==> config.mk <==
export PLATFORM = asap7
export DESIGN_NAME = move_pattern_gen
export DESIGN_NICKNAME = d
export VERILOG_FILES = /design/src/rtl/move_pattern_gen.sv
export SDC_FILE = /design/constraint.sdc
export NUM_CORES = 1
export LEC_CHECK = 0
export ABC_AREA = 1
export BUFFER_PORTS_ARGS = -buffer_cell BUFx3_ASAP7_75t_R
export CORE_MARGIN = 0.5
export CORE_UTILIZATION = 51
export CORNER = BC
export CTS_CLUSTER_DIAMETER = 10
export CTS_CLUSTER_SIZE = 40
export DETAILED_ROUTE_END_ITERATION = 10
export PLACE_DENSITY = 0.9
export SYNTH_ARGS = -nofsm -noshare
export SYNTH_HDL_FRONTEND = slang
export SYNTH_SLANG_ARGS = --single-unit
==> constraint.sdc <==
# times in ps, capacitances in fF
create_clock -name clock -period 365 [get_ports clock]
set_input_delay 73 -clock clock [delete_from_list [all_inputs] [get_ports clock]]
set_output_delay 73 -clock clock [all_outputs]
set_load 0.5 [all_outputs]
==> src/rtl/move_pattern_gen.sv <==
// Button-stepped diagonal position generator: debounced presses walk idx through N_POS points.
// Define MOVE_GEN_RAMP_EN to slew MOVE_X/MOVE_Y toward each new point instead of jumping.
module move_pattern_gen #(
  parameter int WIDTH     = 32,
  parameter int N_POS     = 3,
  parameter int STEP_X    = -512,
  parameter int STEP_Y    = 512,
  parameter int DEBOUNCE  = 16,
  parameter int RAMP_RATE = 64,
  parameter int RAMP_DIV  = 1,
  localparam int IW       = (N_POS > 1) ? $clog2(N_POS) : 1
) (
  input  logic                    clock,
  input  logic                    reset_n,
  input  logic                    button,
  input  logic                    clear,
  output logic [IW-1:0]           idx,
  output logic signed [WIDTH-1:0] MOVE_X,
  output logic signed [WIDTH-1:0] MOVE_Y,
  output logic                    busy,
  output logic                    settled
);

  localparam int DW = (DEBOUNCE > 1) ? $clog2(DEBOUNCE) : 1;
  localparam logic [DW-1:0] DB_LAST = DW'(DEBOUNCE - 1);
  localparam logic [IW-1:0] IDX_LAST = IW'(N_POS - 1);
  localparam logic signed [WIDTH-1:0] STEP_XW = WIDTH'(STEP_X);
  localparam logic signed [WIDTH-1:0] STEP_YW = WIDTH'(STEP_Y);

  if (N_POS < 2 || DEBOUNCE < 1 || RAMP_RATE < 1 || RAMP_DIV < 1) begin : g_bad_cfg
    $error("move_pattern_gen: invalid parameter set");
  end

  logic                    btn_meta_reg, btn_s_reg;
  logic                    db_reg, db_next, rise;
  logic [DW-1:0]           db_cnt_reg, db_cnt_next;
  logic [IW-1:0]           idx_reg, idx_next;
  logic signed [WIDTH-1:0] idx_w;
  logic signed [WIDTH-1:0] tx_reg, ty_reg, tx_next, ty_next;
  logic signed [WIDTH-1:0] mx_reg, my_reg, mx_next, my_next;
  logic                    settled_reg, settled_next;

  always_comb begin
    db_next     = db_reg;
    db_cnt_next = '0;
    rise        = 1'b0;
    if (btn_s_reg != db_reg) begin
      if (db_cnt_reg == DB_LAST) begin
        db_next = btn_s_reg;
        rise    = btn_s_reg;
      end else begin
        db_cnt_next = db_cnt_reg + 1'b1;
      end
    end

    idx_next = idx_reg;
    if (clear)
      idx_next = '0;
    else if (rise)
      idx_next = (idx_reg == IDX_LAST) ? '0 : idx_reg + 1'b1;

    idx_w   = WIDTH'(idx_next);
    tx_next = idx_w * STEP_XW;
    ty_next = idx_w * STEP_YW;
  end

`ifdef MOVE_GEN_RAMP_EN
  localparam int VW = (RAMP_DIV > 1) ? $clog2(RAMP_DIV) : 1;
  localparam logic [VW-1:0] DIV_LAST = VW'(RAMP_DIV - 1);
  localparam logic signed [WIDTH-1:0] RATE_W = WIDTH'(RAMP_RATE);

  logic [VW-1:0] div_reg, div_next;

  // Moves cur toward tgt by at most RATE_W; the span never exceeds half the signed range.
  function automatic logic signed [WIDTH-1:0] slew(input logic signed [WIDTH-1:0] cur,
                                                   input logic signed [WIDTH-1:0] tgt);
    logic signed [WIDTH-1:0] diff;
    diff = tgt - cur;
    if (diff > RATE_W)
      return cur + RATE_W;
    else if (diff < -RATE_W)
      return cur - RATE_W;
    else
      return tgt;
  endfunction

  always_comb begin
    div_next = (div_reg == DIV_LAST) ? '0 : div_reg + 1'b1;
    mx_next  = mx_reg;
    my_next  = my_reg;
    if (div_reg == '0) begin
      mx_next = slew(mx_reg, tx_reg);
      my_next = slew(my_reg, ty_reg);
    end
  end

  always_ff @(posedge clock or negedge reset_n) begin
    if (!reset_n)
      div_reg <= '0;
    else
      div_reg <= div_next;
  end
`else
  always_comb begin
    mx_next = tx_reg;
    my_next = ty_reg;
  end
`endif

  assign busy         = (mx_reg != tx_reg) | (my_reg != ty_reg);
  assign settled_next = busy & (mx_next == tx_next) & (my_next == ty_next);

  always_ff @(posedge clock or negedge reset_n) begin
    if (!reset_n) begin
      btn_meta_reg <= 1'b0;
      btn_s_reg    <= 1'b0;
      db_reg       <= 1'b0;
      db_cnt_reg   <= '0;
      idx_reg      <= '0;
      tx_reg       <= '0;
      ty_reg       <= '0;
      mx_reg       <= '0;
      my_reg       <= '0;
      settled_reg  <= 1'b0;
    end else begin
      btn_meta_reg <= button;
      btn_s_reg    <= btn_meta_reg;
      db_reg       <= db_next;
      db_cnt_reg   <= db_cnt_next;
      idx_reg      <= idx_next;
      tx_reg       <= tx_next;
      ty_reg       <= ty_next;
      mx_reg       <= mx_next;
      my_reg       <= my_next;
      settled_reg  <= settled_next;
    end
  end

  assign idx     = idx_reg;
  assign MOVE_X  = mx_reg;
  assign MOVE_Y  = my_reg;
  assign settled = settled_reg;

endmodule

=== Word level (Yosys, flattened, before mapping) ===
Cells that the tools add are included.

* Flip-flop bits (word level): 58
* Input port bits: 4
* Output and inout port bits: 68
* Logic and storage cells: 30

* Add/subtract/negate cells: 3
* Equal/unequal tests: 7
* Muxes and demuxes: 7
* Bitwise operators: 3
* Reduce and logical (&&, ||, !) cells: 1

{| class="wikitable"
|+ Operator list
! kind !! number
|-
| $eq A23 B23 Y1 || 1
|-
| $ne A23 B23 Y1 || 1
|-
| $neg A2 Y23 || 1
|-
| $mux W4 || 2
|-
| $mux W2 || 3
|-
| $add A4 B1 Y4 const B || 1
|-
| $eq A4 B4 Y1 const B || 1
|-
| $add A2 B1 Y2 const B || 1
|-
| $and A1 B1 Y1 || 2
|-
| $eq A2 B2 Y1 || 1
|-
| $eq A2 B2 Y1 const B || 1
|-
| $mux W1 || 2
|-
| $ne A2 B2 Y1 || 1
|-
| $reduce_and A2 Y1 || 1
|-
| $ne A1 B1 Y1 || 1
|-
| $or A1 B1 Y1 || 1
|}

=== Longest topological paths before layout ===
Gate-level depths: netlist of run 1.

* Depth after elaboration: 9
* Depth in mapped cells: 11

=== Least setup slack after synthesis of run 1 ===
Ideal clock, no wire load.

* Path type: reg-to-reg
* From: register db_cnt_reg[0]
* To: register settled_reg, in the netlist settled
* Setup time: 14.9 ps
* Arrival: 178.3 ps
* Setup slack: 171.8 ps
* Stages on the path, launching flop included: 11
* Period minus slack after synthesis: 193.2 ps
* Cell sequence: DFFASRHQNx1 > NOR2x2 > NAND2x2 > NOR2x2 > NAND2x2 > INVx2 > NOR2x2 > NAND2x2 > AOI21x1 > NOR2x1 > NOR2x2

* Word-level cells in the longest chain between the ends: 9

{| class="wikitable"
|+ Ends and longest elaborated chain
! element !! RTL line !! source
|-
| start: declaration || 36 || <nowiki>logic [DW-1:0] db_cnt_reg, db_cnt_next;</nowiki>
|-
| start signal: assignment || 129 || <nowiki>db_cnt_reg <= db_cnt_next;</nowiki>
|-
| $eq A4 B4 Y1 * || 48 || <nowiki>if (db_cnt_reg == DB_LAST) begin</nowiki>
|-
| $mux W1 * || 48 ||
|-
| $mux W1 * || 47 || <nowiki>if (btn_s_reg != db_reg) begin</nowiki>
|-
| $mux W2 * || 59 || <nowiki>else if (rise)</nowiki>
|-
| $mux W2 * || 57 || <nowiki>if (clear)</nowiki>
|-
| named net idx_next[0] || 37 || <nowiki>logic [IW-1:0] idx_reg, idx_next;</nowiki>
|-
| $neg A2 Y23 (implied by the code) || 63 || <nowiki>tx_next = idx_w * STEP_XW;</nowiki>
|-
| $eq A23 B23 Y1 || 111 || <nowiki>assign settled_next = busy & (mx_next == tx_next) & (my_next == ty_next);</nowiki>
|-
| $and A1 B1 Y1 || 111 ||
|-
| $and A1 B1 Y1 * || 111 ||
|-
| named net settled_next || 41 || <nowiki>logic settled_reg, settled_next;</nowiki>
|-
| end signal: assignment || 135 || <nowiki>settled_reg <= settled_next;</nowiki>
|-
| end: declaration || 41 ||
|}

Mark *: on every way through the listed nets, which the timed path passes. The rest lies on a longest branch.
A chain may end at the register's enable or synchronous reset.

=== Final worst setup path of run 1 ===
* From: register tx_reg[9], in the netlist mx_next[9]
* To: output port busy

* Word-level cells in the longest chain between the ends: 2

{| class="wikitable"
|+ Ends and longest elaborated chain
! element !! RTL line !! source
|-
| start: declaration || 39 || <nowiki>logic signed [WIDTH-1:0] tx_reg, ty_reg, tx_next, ty_next;</nowiki>
|-
| start signal: assignment || 131 || <nowiki>tx_reg <= tx_next;</nowiki>
|-
| $ne A23 B23 Y1 || 110 || <nowiki>assign busy = (mx_reg != tx_reg) | (my_reg != ty_reg);</nowiki>
|-
| $or A1 B1 Y1 || 110 ||
|-
| end: declaration || 20 || <nowiki>output logic busy,</nowiki>
|}

No other way between the ends.

==> flow_metrics.tcl, run 1 <==
set metrics [dict create \
    via_per_inst 4.71 \
    insertedDiodeCount 0 \
    place_hpwl_microns 210 \
    synth_area_leaders "DFFASRHQNx1 (34%), BUFx2 (25%), NOR2x2 (5.7%)" \
    synth-xor-area-share_pct 4.44 \
    critPathArrivalTime_ps 173 \
    tns_ps 0 \
    final_nets 182 \
    syn-cell-area_sq_um 18.1 \
    cts.clk_slew.worst_paths_ps 19 \
    grt_max_degree 22 \
    first_global_vias 1038 \
    synth_commonest_cells "BUFx2 (61), DFFASRHQNx1 (16), INVx1 (14)" \
    die-area_sq_um 48.3 \
    layout-drive-gt1-share_pct 32.4 \
    gp_congestion 0.481 \
    cts_made_buffers 3 \
    avgSynthCellArea_sq_um 0.120 \
    port_buffers 32 \
    grt-ovfl-total 0 \
    drv_cap 0 \
    synth-main-ff-cell "DFFASRHQNx1" \
    ys_ff_latch 16 \
    ant_nets 0 \
    clk_latency_ps 31 \
    wl_microns 240 \
    cts_hold_buf 0 \
    synth_comb_area_leader "buffers and inverters" \
    yosysUniqueCellTypes 23 \
    finalHoldViolations 0 \
    die_w_microns 6.95 \
    slew_viol_final 0 \
    p_leak_nw 9.93 \
    required_ps 292 \
    synth.most_common_cell "BUFx2" \
    wl_per_cell_microns 1.10 \
    m2_length_microns 80 \
    critPathTopFamily "flip-flops" \
    htree_levels 1 \
    synth-simple-area-share_pct 23.0 \
    min_period_ps 246 \
    drc 0 \
    cp_num_buf_inv 1 \
    fin_crit_sh_pct 67.4 \
    start_util_pct 54.1 \
    coreArea_sq_um 33.4 \
    synthCells 151 \
    slew-limit-headroom_pct 69.5 \
    clock_path_buffers 2 \
    max_stage_delay_ps 66 \
    skew_ps 1.97 \
    grt_use_total_pct 6.88 \
    worstMarginPinSlew_ps 97.8 \
    timing.fmax_mhz 4060 \
    placed_cells 215 \
    outcome "finished clean" \
    worst_setup_path_start_kind "register" \
    cts.sinks 16 \
    ir_drop_mv 2.39 \
    crit_type "register to output pin" \
    yosys_warnings 1 \
    cts-resized-gates 0 \
    tritoncts "done" \
    cp_slowest_cell "DFFASRHQNx1" \
    grt_pass1_wl_microns 429 \
    yosysSeqAreaShare_pct 33.6 \
    final_cells 218 \
    cp_cell_sequence "XOR2x2 > OR4x1 > BUFx3" \
    fin_ws_ps 119 \
    pre_cts_ws_ps 155 \
    synth-compound-area-share_pct 7.75 \
    end_kind "output pin" \
    synth-async-reset-ratio_pct 100 \
    drtIter0Drc 34 \
    whs_ps 31.5 \
    cts-root-buf "BUFx2" \
    num_vias 1027 \
    rsz0062_at_grt "no" \
    setup_viol 0 \
    cp_max_fo 7 \
    dr.pass1.iters 2 \
    cts_setup_buffers 0 \
    io_pins 72 \
    wl_m4_microns 36 \
    synth_top_area_cell "DFFASRHQNx1" \
    wl_m3_microns 105 \
    p_per_area_nw_per_um2 4190 \
    area_growth_syn_to_layout_pct 10.6 \
    synthAdderAreaFrac_pct 0 \
    yosysTopAreaCellShare_pct 33.6 \
    largest_reg_flops 4 \
    hp-class "register to register" \
    rows 21 \
    die_y_microns 6.95 \
]
==> worst paths after layout <==
kind                               startpoint  slack, ps  cells after the start       endpoint
worst max-delay path               mx_next[9]        119                      3           busy
worst min-delay path             btn_meta_reg         31                      1      btn_s_reg
worst max register to register  db_cnt_reg[0]        158                     10        settled
worst min register to register   btn_meta_reg         31                      1      btn_s_reg
max in group asynchronous             reset_n        314                      1  db_cnt_reg[0]
min in group asynchronous             reset_n         38                      1  db_cnt_reg[2]
==> layer usage <==
metal,vias to the layer above,track usage [%],part of all wire (%)
M1,390,-,-
M2,521,13.2,33
M3,88,12.9,44
M4,28,4.21,15
M5,0,4.14,7.1
M6,0,0,0
M7,-,0,0
==> worst register-to-register path, stage by stage, from the launching register on <==
cell and delay [ps]:
DFFASRHQNx1 59, NOR2x2 20, NAND2x2 22, NOR2x2 19, NAND2x2 15, INVx2 9, NOR2x2 10, NAND2x2 8
AOI21x1 11, NOR2x1 13, NOR2x2 8
==> placed cells by master, fill, tap and decap left out, drive strengths merged <==
master	Yosys	layout
TIELO	1	39
BUF	63	35
INV	18	18
DFFASRHQN	16	16
TIEHI	1	16
NAND2	12	12
NOR2	11	11
OAI21	6	6
AOI21	6	6
XOR2	4	4
AND3	4	4
NOR3	3	3
NAND3	2	2
OR4	2	2
XNOR2	1	1
AND2	1	1
==> metrics by stage <==
| step | power (mW) | instance area, sq um | util, % |
|---|---|---|---|
| 2_1_floorplan | 0.0597 | 20.4 | - |
| 5_1_grt | 0.0869 | 20.0 | 59.8 |
| 3_3_place_gp | 0.0538 | 19.7 | 59.2 |
| 4_1_cts | 0.0840 | 20.0 | 59.8 |
| 6_report | 0.0836 | 20.0 | 59.8 |
| 3_5_place_dp | 0.0540 | 19.7 | 59.2 |
==> where the power goes <==
part | leakage [nW] | switching, mW | internal [mW]
clock | 0.130 | 0.0193 | 0.0112
combinational | 8.14 | 0.00782 | 0.00259
sequential | 1.65 | 0.00206 | 0.0406
==> layout make-up <==
| type | count | area [sq um] |
|---|---|---|
| Clock buffer | 3 | 0.219 |
| Fill cell | 199 | 13.4 |
| Inverter | 18 | 0.889 |
| Multi-Input combinational cell | 52 | 6.36 |
| Sequential cell | 16 | 6.07 |
| Tap cell | 42 | 1.22 |
| Tie cell | 55 | 2.41 |
| Timing Repair Buffer | 32 | 2.80 |
==> logic make-up after synthesis <==
family	Yosys count
other	2
AOI/OAI and AO/OA	12
buffers and inverters	81
xor gates and xnor gates	5
and+or+nand+nor	35
DFF	16
Power figures use the tool's default switching activity.
==> inputs of run 2 (changes only) <==
- CORE_UTILIZATION: 51 -> 43
- PLACE_DENSITY: 0.9 -> 0.81
- clock period: 365 -> 200 ps (I/O delays scaled with it)
==> run 2 against run 1 <==
Cell count increased by 6.9%. Routed wire length rose by 8.3%. Critical path depth grew 1. Worst hold slack lost 29 ps. Count of clock-buffer cells in the layout rose by 1. First-iteration DRC count down 65%. Clock power rose to 2.7 times the previous value. Critical path type unchanged.
==> flow_metrics.tcl, run 2 (synthesized netlist as in run 1, its figures left out) <==
set metrics [dict create \
    switching_share_pct 31.6 \
    cts-root-buf "BUFx2" \
    final_cell_mix "BUFx3 (42), TIELOx1 (39), DFFASRHQNx1 (16), TIEHIx1 (16), INVx1 (13)" \
    via_per_inst 4.67 \
    wl_per_cell_microns 1.12 \
    slew-limit-headroom_pct 84.0 \
    holdPathStages 1 \
    p_leak_nw 11.5 \
    register_area_sq_um 6.07 \
    gp_congestion 0.473 \
    hp-class "primary input to register" \
    worst_setup_path_start_kind "register" \
    die_w_microns 7.48 \
    num_vias 1087 \
    area_growth_syn_to_layout_pct 17.1 \
    end_kind "output pin" \
    cts.sinks 16 \
    clock_path_buffers 2 \
    cts_made_buffers 3 \
    seqPwrFrac_pct 42.5 \
    layout-drive-gt1-share_pct 36.9 \
    first_global_vias 1053 \
    slew_viol_final 0 \
    design_area_sq_um 21.1 \
    place_hpwl_microns 220 \
    mostFrequentLayoutCell "BUFx3" \
    p_per_area_nw_per_um2 8540 \
    required_ps 160 \
    critPathArrivalTime_ps 156 \
    placed_cells 226 \
    finalPower_mw 0.181 \
    intPower_mw 0.123 \
    start_util_pct 45.2 \
    r2r_slack_ps 8 \
    worstMarginPinSlew_ps 51.1 \
    setup_viol 0 \
    timing.rr.end "settled" \
    wl_microns 260 \
    io_pins 72 \
    finalHoldViolations 0 \
    die_y_microns 7.48 \
    port_buffers 32 \
    crit_type "register to output pin" \
    largest_reg_flops 4 \
    tritoncts "done" \
    cts.clk_slew.worst_paths_ps 21 \
    coreArea_sq_um 39.9 \
    min_period_ps 196 \
    outcome "finished clean" \
    hold_start "button" \
    final_nets 192 \
    htree_levels 1 \
    die-area_sq_um 55.9 \
    insertedDiodeCount 0 \
    drv_cap 0 \
    skew_ps 2.24 \
    multi_input_area_sq_um 6.36 \
    min_to "btn_meta_reg" \
    fin_crit_sh_pct 98.0 \
    rr_worst_depth 10 \
    drtIter0Drc 12 \
    timing.fmax_mhz 5100 \
    dr.pass1.iters 2 \
    r2r_start "db_cnt_reg[0]" \
    drc 0 \
    grt_max_degree 22 \
    grt_pass1_wl_microns 452 \
    grt-ovfl-total 0 \
    p_comb_share_pct 12.4 \
    rows 23 \
    ir_drop_mv 2.59 \
    fill_cells 232 \
    placed_area_sq_um 20.5 \
    rsz0062_at_grt "yes" \
    clk_latency_ps 32 \
    cp_max_fo 2 \
    cts_hold_buf 0 \
    grt_use_total_pct 6.23 \
    p_clk_share_pct 45.1 \
    ant_nets 0 \
    final_cells 233 \
    p_sw_mw 0.0571 \
]
## run 2: cell types whose count changed in the layout (fill, tap and decap cells not counted)
cell   delta
BUFx3    +10
BUFx8     +1
INVx1     -1
INVx2     +1
## run 2: worst max path at each step
| stage | startpoint | endpoint | slack [ps] | cells after the start |
|---|---|---|---|---|
| 2_1_floorplan | db_cnt_reg[0] | settled | 7 | 10 |
| 3_3_place_gp | btn_s_reg | settled | 14 | 10 |
| 3_5_place_dp | db_cnt_reg[0] | settled | 12 | 10 |
| 4_1_cts | my_next[10] | busy | 2 | 4 |
| 5_1_grt | my_next[10] | busy | -2 | 4 |
| 6_report | my_next[10] | busy | 4 | 4 |
## run 2: what timing repair did
action,in CTS,in global routing
hold endpoints to repair,0,0
setup buffers,3,0
pin swaps,0,2
cloned,0,0
resized for setup,0,1
endpoints found under the setup margin,1,21
## run 2: critical path, stage by stage (launching register included)
cell	delay [ps]
DFFASRHQNx1	45
BUFx3	17
XOR2x2	18
OR4x1	27
BUFx3	15
## run 2: power groups by stage
stage | sequential, mW | combinational, mW | clock, mW
finish | 0.0766 | 0.0224 | 0.0815
CTS | 0.0766 | 0.0219 | 0.0836
detailed placement | 0.0790 | 0.0219 | 0
floorplan | 0.0799 | 0.0291 | 0
global placement | 0.0788 | 0.0219 | 0
global route | 0.0767 | 0.0244 | 0.0864
## run 2: per-layer routing
layer	GRT usage (%)	up-vias	routed length (microns)	share of wire, %
M2	12.8	558	90	35
M3	10.9	89	112	43
M1	-	411	-	-
M4	3.69	29	38	15
M7	0	-	0	0
M5	3.65	0	19	7.3
M6	0	0	0	0
## run 2: final cells by class
cell class | count | share of cell area (%)
tie cells | 55 | 11.4
well taps | 46 | 6.34
multi-input cells | 52 | 30.1
flip-flops and latches | 16 | 28.7
inverters | 18 | 4.28
repair buffers | 42 | 17.4
clock buffers | 4 | 1.86
## run 2: per-stage QoR
step | utilization, % | hold WS, ps | setup slack, ps | setup TNS (ps)
3_5_place_dp | 51.3 | 32.3 | 11.9 | 0
4_1_cts | 52.9 | 1.98 | 1.63 | 0
5_1_grt | 53.0 | 0.992 | -1.55 | -1.55
2_1_floorplan | - | 23.1 | 6.84 | 0
3_3_place_gp | 51.3 | 31.5 | 14.0 | 0
6_report | 53.0 | 2.93 | 4.02 | 0
